**config.mk**
```make
export PLATFORM = asap7
export DESIGN_NAME = dsp_block
export DESIGN_NICKNAME = d
export VERILOG_FILES = /design/src/rtl/dsp_pkg.sv /design/src/rtl/dsp_pipe_reg.sv /design/src/rtl/dsp_block.sv
export SDC_FILE = /design/constraint.sdc
export NUM_CORES = 1
export LEC_CHECK = 0
export ABC_AREA = 0
export BUFFER_PORTS_ARGS = -buffer_cell BUFx2_ASAP7_75t_R
export CAP_MARGIN = 10
export CELL_PAD_IN_SITES_DETAIL_PLACEMENT = 1
export CELL_PAD_IN_SITES_GLOBAL_PLACEMENT = 1
export CORE_MARGIN = 1
export CORE_UTILIZATION = 30
export CORNER = BC
export CTS_CLUSTER_SIZE = 40
export DETAILED_ROUTE_END_ITERATION = 6
export PLACE_DENSITY_LB_ADDON = 0.12
export SLEW_MARGIN = 20
export SYNTH_ARGS = -nofsm -noshare
export SYNTH_HDL_FRONTEND = slang
export SYNTH_HIERARCHICAL = 1
export SYNTH_MINIMUM_KEEP_SIZE = 0
export SYNTH_SLANG_ARGS = --single-unit
```
**constraint.sdc**
```tcl
# times in ps, capacitances in fF
create_clock -name clk -period 1130 [get_ports clk]
set_input_delay 56.5 -clock clk [delete_from_list [all_inputs] [get_ports clk]]
set_output_delay 56.5 -clock clk [all_outputs]
set_load 1 [all_outputs]
```
**src/rtl/dsp_pkg.sv**
```systemverilog
// Shared widths and operation selectors for the dsp_block multiply-add slice.
package dsp_pkg;
    localparam int A_W = 18;
    localparam int B_W = 18;
    localparam int D_W = 18;
    localparam int C_W = 48;
    localparam int P_W = 48;
    localparam int M_W = 36;

    // OPERATION is an untyped string parameter, so compare it as packed 3-char text.
    localparam logic [23:0] OP_ADD = "ADD";
    localparam logic [23:0] OP_SUB = "SUB";
endpackage

```
**src/rtl/dsp_pipe_reg.sv**
```systemverilog
// Parameterized-width pipeline register with synchronous active-high clear.
module dsp_pipe_reg #(
    parameter int W = 1
) (
    input  logic         clk,
    input  logic         i_clr,
    input  logic [W-1:0] i_d,
    output logic [W-1:0] o_q
);
    always_ff @(posedge clk) begin
        if (i_clr) o_q <= '0;
        else       o_q <= i_d;
    end
endmodule

```
**src/rtl/dsp_block.sv**
```systemverilog
// Four-stage pre-add / multiply / post-add slice: P = C +/- ((D +/- B) * A), unsigned, modular.
module dsp_block
    import dsp_pkg::*;
#(
    parameter OPERATION = "ADD"
) (
    input  logic           clk,
    input  logic           rst_n,  // active-high synchronous reset despite the name
    input  logic [A_W-1:0] a,
    input  logic [B_W-1:0] b,
    input  logic [C_W-1:0] c,
    input  logic [D_W-1:0] d,
    output logic [P_W-1:0] p
);
    logic [A_W-1:0] w_a1, w_a2;
    logic [B_W-1:0] w_b1;
    logic [C_W-1:0] w_c1, w_c2, w_c3;
    logic [D_W-1:0] w_d1;
    logic [D_W-1:0] w_pre_nxt, w_pre;
    logic [M_W-1:0] w_prod;
    logic [P_W-1:0] w_m_nxt, w_m;
    logic [P_W-1:0] w_p_nxt;

    // Stage 1: input registers
    dsp_pipe_reg #(.W(A_W)) u_a1 (.clk(clk), .i_clr(rst_n), .i_d(a), .o_q(w_a1));
    dsp_pipe_reg #(.W(B_W)) u_b1 (.clk(clk), .i_clr(rst_n), .i_d(b), .o_q(w_b1));
    dsp_pipe_reg #(.W(C_W)) u_c1 (.clk(clk), .i_clr(rst_n), .i_d(c), .o_q(w_c1));
    dsp_pipe_reg #(.W(D_W)) u_d1 (.clk(clk), .i_clr(rst_n), .i_d(d), .o_q(w_d1));

    // Any OPERATION other than "SUB" falls back to ADD.
    generate
        if (OPERATION == OP_SUB) begin : g_sub
            assign w_pre_nxt = w_d1 - w_b1;
            assign w_p_nxt   = w_c3 - w_m;
        end else begin : g_add
            assign w_pre_nxt = w_d1 + w_b1;
            assign w_p_nxt   = w_c3 + w_m;
        end
    endgenerate

    // Stage 2: pre-adder (mod 2^18), delay A and C
    dsp_pipe_reg #(.W(D_W)) u_pre (.clk(clk), .i_clr(rst_n), .i_d(w_pre_nxt), .o_q(w_pre));
    dsp_pipe_reg #(.W(A_W)) u_a2  (.clk(clk), .i_clr(rst_n), .i_d(w_a1),      .o_q(w_a2));
    dsp_pipe_reg #(.W(C_W)) u_c2  (.clk(clk), .i_clr(rst_n), .i_d(w_c1),      .o_q(w_c2));

    // Stage 3: full 36-bit product, zero-extended to the accumulator width
    assign w_prod  = M_W'(w_pre) * M_W'(w_a2);
    assign w_m_nxt = P_W'(w_prod);

    dsp_pipe_reg #(.W(P_W)) u_m  (.clk(clk), .i_clr(rst_n), .i_d(w_m_nxt), .o_q(w_m));
    dsp_pipe_reg #(.W(C_W)) u_c3 (.clk(clk), .i_clr(rst_n), .i_d(w_c2),    .o_q(w_c3));

    // Stage 4: post-adder (mod 2^48) straight into the output register
    dsp_pipe_reg #(.W(P_W)) u_p (.clk(clk), .i_clr(rst_n), .i_d(w_p_nxt), .o_q(p));
endmodule

```
==> flow_metrics.py, run 1 <==
metrics = {
    "cells_and_area": {
        "areaGrowthSynthToFinish_pct": 8.89,
        "n_fill_cell": 6695,
        "num_antenna_cells": 0,
        "fin_nets": 3487,
        "final_core_util_pct": 32.9,
        "multiInputGateArea_um2": 208,
        "drive_above_1_share_pct": 47.9,
        "regArea_um2": 96.2,
        "final_cells": 3451,
    },
    "detailed_routing": {
        "ant_nets": 0,
        "vias_per_cell": 5.65,
        "drc_errors": 0,
        "wl_per_cell_um": 1.90,
        "first_pass_iters": 4,
        "first_iter_violations": 395,
        "drt_wl_total_um": 6560,
        "vias": 19500,
    },
    "clocking": {
        "cts.clk_slew.worst_paths_ps": 14,
        "clk_latency_ps": 76,
        "clock-sinks": 330,
        "cts_tree": "built",
        "clock_path_buffers": 3,
        "cts_hold_buf": 194,
        "cts_buffers": 19,
        "htree_num_levels": 1,
        "cts_resized": 0,
        "clock-root-buffer": "BUFx8",
        "postCtsSetupRepairBufs": 0,
    },
    "place": {
        "place_congestion": 0.562,
        "io_buffers": 151,
        "dp_hpwl_um": 5290,
        "dp.cells": 3224,
    },
    "synthesis": {
        "netlist_instances": 2855,
        "ys_seq_area_share_pct": 27.4,
        "ys_types": 44,
        "synth_area_per_cell_um2": 0.123,
        "yosysWarnings": 42,
        "synth_area_um2": 351,
        "synthFlopType": "DFFHQNx1",
        "synthArstFlopShare_pct": 0,
        "ys_ff_latch": 330,
    },
    "floorplan": {
        "rows": 126,
        "die-area_um2": 1310,
        "io_pins": 152,
        "die_w_um": 36.2,
        "die_h_um": 36.2,
        "core_area_um2": 1160,
        "start_util_pct": 30.2,
    },
    "power_and_ir_drop": {
        "leakage_uw": 0.288,
        "p_per_area_nw_per_um2": 3150,
        "power_uw": 1200,
        "vdd_drop_max_mv": 1.15,
    },
    "setup_path": {
        "cp.required_ps": 1196,
        "crit_fanout": 27,
        "worst_setup_path_end_kind": "flip-flop",
        "critical_path.most_common_cell": "FAx1",
        "critPathTopFamily": "adder cells",
        "critPathLaunchType": "flip-flop",
        "critPathMaxStageDelay_ps": 91,
        "cp_slowest_cell": "FAx1",
        "critical_path_class": "flip-flop to flip-flop",
        "crit_buf_inv": 3,
        "cp_cell_sequence": "INVx1 -> AND2x2 -> FAx1 -> INVx1 -> FAx1 -> OR3x1 -> INVx1 -> FAx1 -> NOR2x1 -> FAx1 -> OA211x2 -> NOR2x1 -> AND3x1 -> OA211x2 -> OAI21x1 -> AND3x2 -> OAI21x1 -> AO221x1 -> AO21x1 -> XOR2x2 -> AND2x4",
        "arrival_ps": 768,
    },
    "sta": {
        "worst_slew_pin_slew_ps": 180,
        "setup_viol": 0,
        "fin_crit_sh_pct": 62.2,
        "fmax_ghz": 1.42,
        "hold_viol": 0,
        "slew_viol_final": 0,
        "clock_skew_ps": 9.00,
        "post-route-min-period_ps": 703,
        "relSlewSlack_pct": 43.6,
        "fin_setup_tns_ps": 0,
        "rsz0062_at_grt": "no",
    },
    "grt": {
        "gr-usage-all-layers_pct": 6.19,
        "grt_overflow_total": 0,
        "grt_pass1_vias": 20500,
        "grt_pass1_wl_um": 10600,
        "grt_max_degree": 49,
    },
    "run_status": {
        "status": "finished clean",
    },
    "run": {
        "cap_violations": 0,
    },
    "worst_hold_path": {
        "hold_path.class": "input port to flip-flop",
    },
}
routing by layer:
metal	vias up	global-route usage (%)	wire, µm
M3	456	12.1	3000
M6	0	0	0
M4	85	1.18	278
M1	8066	-	-
M7	-	0	0
M2	10900	16.0	3140
M5	0	0.869	141
cell usage after synthesis, drive strengths merged (2+ instances only):
cell type | n | area (µm²)
AO22 | 5 | 0.656
AND4 | 20 | 2.04
MAJ | 97 | 12.7
NOR3 | 2 | 0.321
AO221 | 9 | 1.31
XOR2 | 126 | 20.3
BUF | 109 | 11.9
OR4 | 4 | 0.423
OA211 | 8 | 0.933
NAND2 | 71 | 6.21
AO32 | 2 | 0.233
XNOR2 | 115 | 18.5
AO21 | 44 | 3.86
OA22 | 7 | 1.02
DFFHQN | 330 | 96.2
INV | 782 | 34.6
AOI21 | 9 | 1.05
OA21 | 20 | 2.04
OA31 | 2 | 0.437
OAI22 | 4 | 0.583
OR2 | 26 | 2.27
AO211 | 2 | 0.467
OA222 | 2 | 0.350
AND3 | 25 | 2.22
FA | 260 | 53.1
NOR2 | 33 | 2.89
AND5 | 2 | 0.233
OR3 | 10 | 0.875
AND2 | 711 | 70.9
OAI21 | 14 | 1.63
worst min-delay path, cell delays in order:
cell and delay (ps):
BUFx2 11, BUFx2 12, AND2x2 13
stage by stage:
stage	hold slack [ps]	cell area (µm²)	setup WS, ps
after floorplan	39.9	351	496
after global placement	40.4	360	426
after detailed placement	40.3	360	420
after CTS	0.0642	382	424
after global routing	1.01	382	390
final	7.70	382	427
path summary, 6_finish.rpt:
kind	slack [ps]	from	end	cells past startpoint
max reg2reg	427	u_pre/o_q[0]	u_m/o_q[32]	21
min reg2reg	32	u_c1/o_q[35]	u_c2/o_q[35]	2
min	8	c[22]	u_c1/o_q[22]	3
max	427	u_pre/o_q[0]	u_m/o_q[32]	21
cell type report:
class | count | share of cell area, %
clock inverters | 6 | 0.237
tie cells | 12 | 0.137
clock buffers | 27 | 1.93
multi-input cells | 1633 | 54.5
inverters | 782 | 9.05
repair buffers | 345 | 6.58
well taps | 316 | 2.41
flip-flops and latches | 330 | 25.2
power by group:
group / internal (µW) / total [µW] / switching, µW / leakage (µW)
combinational: 180 / 366 / 186 / 0.227
clock: 189 / 353 / 164 / 0.00793
sequential: 475 / 483 / 8.24 / 0.0534
total: 844 / 1200 / 358 / 0.288
kinds of logic (layout without fill, tap and decap cells):
logic type | Yosys count | count (layout) | synth area share [%]
buf+inv | 891 | 1160 | 13.3
simple gates | 904 | 904 | 25.2
xor+xnor | 241 | 241 | 11.0
compound gates | 131 | 131 | 4.31
other cells | 1 | 12 | 0.0125
fa+ha+maj | 357 | 357 | 18.8
flops | 330 | 330 | 27.4
cell usage in the layout, fill, tap and decap left out, drive strengths merged, types with 4 or more instances in the layout:
master and instances:
OA22 7, AO22 5, AND3 25, OA211 8, XNOR2 115, DFFHQN 330, OAI22 4, AO21 44
XOR2 126, TIELO 12, FA 260, NOR2 33, INV 787, OR2 26, OAI21 14, AOI21 9
NAND2 71, BUF 372, OA21 20, AND2 711, AO221 9, OR4 4, OR3 10, AND4 20
MAJ 97
sequential cells by signal, indices dropped and copies added (netlist names):
name       cells
u_b1/o_q      18
u_p/o_q       48
u_c1/o_q      48
u_d1/o_q      18
u_a1/o_q      18
u_c2/o_q      48
u_pre/o_q     18
u_c3/o_q      48
u_a2/o_q      18
u_m/o_q       48
(Power assumes the default switching activity.)
==> inputs of run 2 (changes only) <==
Clock period 1130 ps to 710 ps, I/O delays scaled along.
==> run 2 against run 1 <==
  * Sequential power is 59% higher
  * Power is 63% higher
  * Sequential share of layout area is 1.1 points lower
  * Clock skew is 0.73 ps higher
  * Critical endpoint is now u_m/o_q[34]
  * Critical path type unchanged
  * Cell area is 4.6% higher
  * Hold slack worse by 3.6 ps
  * Combinational power is 69% higher
  * Fmax is 5.1% higher
==> flow_metrics.py, run 2 (synthesis results as in run 1) <==
metrics = {
    "run_status": {
        "status": "finished clean",
    },
    "setup_path": {
        "r2r_slack_ps": 42,
        "r2r_start": "u_pre/o_q[5]",
        "reg2reg_to": "u_m/o_q[34]",
        "ff2ff_path_depth": 23,
        "critical_path_class": "flip-flop to flip-flop",
        "worst_setup_path_end_kind": "flip-flop",
        "crit_fanout": 10,
        "critPathCapture": "u_m/o_q[34]",
        "critPathLaunch": "u_pre/o_q[5]",
        "cp.required_ps": 774,
        "arrival_ps": 732,
        "critPathLaunchType": "flip-flop",
    },
    "detailed_routing": {
        "vias": 20600,
        "wl_per_cell_um": 1.85,
        "ant_nets": 0,
        "m2Wirelength_um": 3110,
        "drc_errors": 0,
        "first_iter_violations": 406,
        "vias_per_cell": 5.58,
        "routed-wl-m4_um": 286,
        "drt_wl_total_um": 6810,
        "m3_length_um": 3280,
        "first_pass_iters": 4,
    },
    "sta": {
        "rsz0062_at_grt": "no",
        "post-route-min-period_ps": 668,
        "relSlewSlack_pct": 55.7,
        "slew_viol_final": 0,
        "worst_slew_pin_slew_ps": 142,
        "clock_skew_ps": 9.73,
        "hold_viol": 0,
        "fin_ws_ps": 41.7,
        "setup_viol": 0,
        "fin_setup_tns_ps": 0,
        "fmax_ghz": 1.50,
        "fin_crit_sh_pct": 94.1,
        "fin_hold_ws_ps": 4.15,
    },
    "place": {
        "io_buffers": 151,
        "place_congestion": 0.564,
        "dp_hpwl_um": 5530,
        "post-place-ws_ps": 31.0,
    },
    "grt": {
        "busiest_layer": "M2",
        "m2_usage_pct": 15.9,
        "grt_overflow_total": 0,
        "gr-usage-all-layers_pct": 6.42,
        "use_m3_pct": 13.1,
        "grt_pass1_wl_um": 11100,
        "m4_usage_pct": 1.22,
        "grt_pass1_vias": 21700,
        "grt_max_degree": 49,
    },
    "worst_hold_path": {
        "whs_path_depth": 5,
        "hold_path.class": "input port to flip-flop",
    },
    "clocking": {
        "cts_resized": 0,
        "cts_buffers": 20,
        "postCtsSetupRepairBufs": 0,
        "cts.clk_slew.worst_paths_ps": 15,
        "clock-sinks": 330,
        "cts_hold_buf": 371,
        "clock-root-buffer": "BUFx8",
        "clock_path_buffers": 3,
        "cts_tree": "built",
        "clk_latency_ps": 78,
        "htree_num_levels": 1,
    },
    "floorplan": {
        "die_w_um": 36.2,
        "die-area_um2": 1310,
        "core_area_um2": 1160,
        "die_h_um": 36.2,
        "io_pins": 152,
        "start_util_pct": 30.2,
        "rows": 126,
    },
    "run": {
        "cap_violations": 0,
    },
    "cells_and_area": {
        "fin_nets": 3715,
        "final_core_util_pct": 34.4,
        "final_cell_mix": "INVx1, AND2x2, BUFx2, DFFHQNx1, FAx1",
        "n_fill_cell": 6879,
        "final_common_cell": "INVx1",
        "num_antenna_cells": 0,
        "drive_above_1_share_pct": 51.5,
        "areaGrowthSynthToFinish_pct": 13.9,
    },
    "power_and_ir_drop": {
        "intPower_uw": 1370,
        "p_per_area_nw_per_um2": 4900,
        "switchingPower_uw": 585,
        "combinationalPowerShare_pct": 31.7,
        "vdd_drop_max_mv": 1.95,
        "p_seq_share_pct": 39.3,
        "clockPowerShare_pct": 29.1,
        "leakage_uw": 0.300,
        "p_sw_share_pct": 29.9,
    },
}
-- run 2: cell types whose count changed in the layout (fill, tap and decap cells not counted) --
cell,change
BUFx6f,+2
INVx3,+1
CKINVDCx6p67,+1
BUFx16f,+1
BUFx12,-2
BUFx3,+42
INVx6,+1
BUFx2,+185
INVx5,-1
-- run 2: how the worst min path moves through the flow --
stage            startpoint           end  slack [ps]
6_report               c[6]   u_c1/o_q[6]           4
5_1_grt                c[6]   u_c1/o_q[6]        0.02
4_1_cts               c[15]  u_c1/o_q[15]         0.4
3_5_place_dp   u_c1/o_q[17]  u_c2/o_q[17]          40
3_3_place_gp    u_c2/o_q[8]   u_c3/o_q[8]          40
2_1_floorplan         a[10]  u_a1/o_q[10]          37
-- run 2: power by group through the flow --
stage / logic, µW / registers [µW] / clock network (µW)
floorplan: 515 / 789 / 0
global placement: 578 / 792 / 0
detailed placement: 582 / 791 / 0
CTS: 626 / 770 / 584
global route: 654 / 770 / 605
finish: 620 / 769 / 569
-- run 2: stage by stage --
stage | std cells | cell area [µm²] | power (µW)
6_report | 3681 | 400 | 1960
3_3_place_gp | 3268 | 364 | 1370
3_5_place_dp | 3268 | 364 | 1370
5_1_grt | 3681 | 400 | 2030
4_1_cts | 3675 | 399 | 1980
2_1_floorplan | 2866 | 351 | 1300
-- run 2: area by class of cell --
cell class	count	area (µm²)	area share (%)
multi-input combinational	1633	208	52.1
sequential	330	96.2	24.1
timing repair buffer	572	42.5	10.6
inverter	782	34.6	8.65
tap	316	9.21	2.30
clock buffer	28	7.38	1.85
clock inverter	8	1.34	0.335
tie	12	0.525	0.131
-- run 2: per-layer routing --
layer	part of all wire, %	up-vias
M7	0	-
M6	0	0
M5	1.9	0
M4	4.2	80
M3	48	468
M2	46	11500
M1	-	8518
-- run 2: critical path: stages (launching register included) --
cell,delay (ps)
DFFHQNx1,34
INVx1,27
BUFx3,27
AND2x2,19
FAx1,39
INVx1,16
FAx1,51
NOR2x1,20
FAx1,32
INVx1,13
FAx1,30
INVx1,14
FAx1,92
OA211x2,56
NOR2x1,11
AND3x1,24
OA211x2,24
OAI21x1,8
AND3x2,18
OAI21x1,14
AO221x1,27
AO22x1,23
XNOR2x1,17
AND2x4,15
==> inputs of run 3 (changes only) <==
Settings changed: PLACE_DENSITY_LB_ADDON 0.12 to 0.1.
==> run 3 against run 2 <==
  * Wire length about the same
  * Critical path depth down 1
  * Sequential share of layout area about the same
  * Hold slack better by 3.1 ps
  * Clock-buffer cell count up 2
  * Fmax down 0.16%
  * Non-clock buffer count down 5
  * Global-route usage about the same
  * First-iteration DRC count down 17%
  * Core utilization about the same
  * Power down 0.21%
  * Largest power group unchanged
==> flow_metrics.py, run 3 (synthesis results as in run 1) <==
metrics = {
    "run_status": {
        "status": "finished clean",
    },
    "clocking": {
        "clock-root-buffer": "BUFx8",
        "cts_buffers": 20,
        "cts_tree": "built",
        "clock-sinks": 330,
        "htree_num_levels": 1,
        "clk_latency_ps": 77,
        "cts_resized": 0,
        "cts.clk_slew.worst_paths_ps": 17,
        "clock_path_buffers": 3,
    },
    "setup_path": {
        "arrival_ps": 735,
        "cp_slowest_cell": "FAx1",
        "critical_path.most_common_cell": "FAx1",
        "cp.required_ps": 776,
        "critPathLaunchType": "flip-flop",
        "reg2reg_to": "u_m/o_q[33]",
        "critical_path_class": "flip-flop to flip-flop",
        "r2r_start": "u_pre/o_q[3]",
        "cp_cell_sequence": "INVx1 -> AND2x2 -> FAx1 -> INVx1 -> FAx1 -> NOR2x1 -> FAx1 -> INVx1 -> FAx1 -> INVx1 -> FAx1 -> AND2x2 -> MAJx2 -> AOI21x1 -> AOI21x1 -> OA31x2 -> OR4x1 -> NAND2x1 -> AO21x1 -> AO21x1 -> XNOR2x2 -> AND2x4",
        "ff2ff_path_depth": 22,
        "r2r_slack_ps": 41,
        "worst_setup_path_end_kind": "flip-flop",
        "critPathMaxStageDelay_ps": 104,
        "crit_fanout": 18,
    },
    "floorplan": {
        "core_area_um2": 1160,
        "die_w_um": 36.2,
        "io_pins": 152,
        "die-area_um2": 1310,
        "die_h_um": 36.2,
        "rows": 126,
        "start_util_pct": 30.2,
    },
    "detailed_routing": {
        "drc_errors": 0,
        "vias": 20500,
        "routed-wl-m4_um": 276,
        "drt_wl_total_um": 6810,
        "vias_per_cell": 5.58,
        "wl_per_cell_um": 1.85,
        "m3_length_um": 3210,
        "first_pass_iters": 3,
        "m2Wirelength_um": 3180,
        "ant_nets": 0,
        "first_iter_violations": 335,
    },
    "cells_and_area": {
        "n_fill_cell": 6862,
        "drive_above_1_share_pct": 51.4,
        "num_antenna_cells": 0,
        "final_cell_mix": "INVx1, AND2x2, BUFx2, DFFHQNx1, FAx1",
        "areaGrowthSynthToFinish_pct": 13.9,
        "final_cell_area_um2": 400,
        "final_common_cell": "INVx1",
        "fin_nets": 3710,
        "final_core_util_pct": 34.4,
    },
    "sta": {
        "rsz0062_at_grt": "no",
        "slew_viol_final": 0,
        "fin_crit_sh_pct": 94.3,
        "relSlewSlack_pct": 55.1,
        "worst_slew_pin_slew_ps": 144,
        "fin_setup_tns_ps": 0,
        "clock_skew_ps": 10.5,
        "hold_viol": 0,
        "post-route-min-period_ps": 669,
        "setup_viol": 0,
        "fmax_ghz": 1.49,
    },
    "worst_hold_path": {
        "whs_path_depth": 5,
        "hold_path.class": "input port to flip-flop",
        "worstHoldStart": "c[20]",
        "whs_endpoint": "u_c1/o_q[20]",
    },
    "place": {
        "place_congestion": 0.548,
        "dp_hpwl_um": 5500,
        "io_buffers": 151,
        "place_area_um2": 363,
    },
    "power_and_ir_drop": {
        "power_uw": 1950,
        "leakage_uw": 0.300,
        "p_per_area_nw_per_um2": 4890,
        "vdd_drop_max_mv": 2.23,
    },
    "grt": {
        "grt_pass1_vias": 21800,
        "grt_max_degree": 49,
        "gr-usage-all-layers_pct": 6.44,
        "grt_overflow_total": 0,
        "grt_pass1_wl_um": 11100,
    },
    "run": {
        "cap_violations": 0,
    },
}
[run 3: cell count changes in the layout (fill, tap and decap cells not counted), moves of 2 or more]
cell / previous run / this run
BUFx3: 42 / 39
BUFx2: 532 / 527
BUFx4f: 2 / 7
INVx5: 2 / 0
[run 3: what timing repair did]
item / in CTS / in global routing
hold buffers: 371 / 4
setup endpoints to repair: 0 / 0
setup buffers: 0 / 0
hold endpoints to repair: 102 / 4
[run 3: per-layer routing]
| metal | global-route usage [%] | vias up | share of wire (%) |
|---|---|---|---|
| M6 | 0 | 0 | 0 |
| M5 | 0.918 | 0 | 2.1 |
| M2 | 16.3 | 11500 | 47 |
| M3 | 12.9 | 435 | 47 |
| M1 | - | 8510 | - |
| M7 | 0 | - | 0 |
| M4 | 1.17 | 89 | 4.1 |
[run 3: critical path, delay by kind of cell, from the launching register on]
family	cells	cell delay [ps]
adder cells (fa/ha/maj)	6	272
XOR/XNOR	1	22
buffers and inverters	4	78
flip-flops	1	36
AO/OA/AOI/OAI	5	97
AND/OR/NAND/NOR	6	147
[run 3: how the worst max path moves through the flow]
| stage | from | endpoint | slack, ps | depth (start not counted) |
|---|---|---|---|---|
| final | u_pre/o_q[3] | u_m/o_q[33] | 41 | 22 |
| after global routing | u_pre/o_q[5] | u_m/o_q[33] | 3 | 23 |
| after CTS | u_pre/o_q[3] | u_m/o_q[33] | 29 | 22 |
| after floorplan | u_pre/o_q[0] | u_m/o_q[32] | 76 | 27 |
| after global placement | u_pre/o_q[3] | u_m/o_q[33] | 29 | 22 |
| after detailed placement | u_pre/o_q[3] | u_m/o_q[33] | 24 | 22 |
[run 3: final cells by class]
class                      instances  area, µm²  share of cell area [%]
clock buffer                      30       7.54                    1.89
clock inverter                     6       1.40                   0.350
inverter                         782       34.6                    8.65
multi-input combinational       1633        208                    52.1
sequential                       330       96.2                    24.1
tap                              316       9.21                    2.31
tie                               12      0.525                   0.131
timing repair buffer             567       42.0                    10.5
[run 3: per-stage QoR]
step | instances | hold WS, ps | setup slack [ps]
finish | 3676 | 7.25 | 40.6
global route | 3676 | 0.165 | 3.28
CTS | 3672 | 0.335 | 28.6
detailed placement | 3265 | 40.5 | 24.3
global placement | 3265 | 40.4 | 28.6
floorplan | 2866 | 36.6 | 76.5
[run 3: power breakdown]
part           switching (µW)  internal, µW  leakage (µW)  total, µW
logic                     304           313         0.239        617
registers                13.3           756        0.0534        769
clock network             267           302       0.00801        569
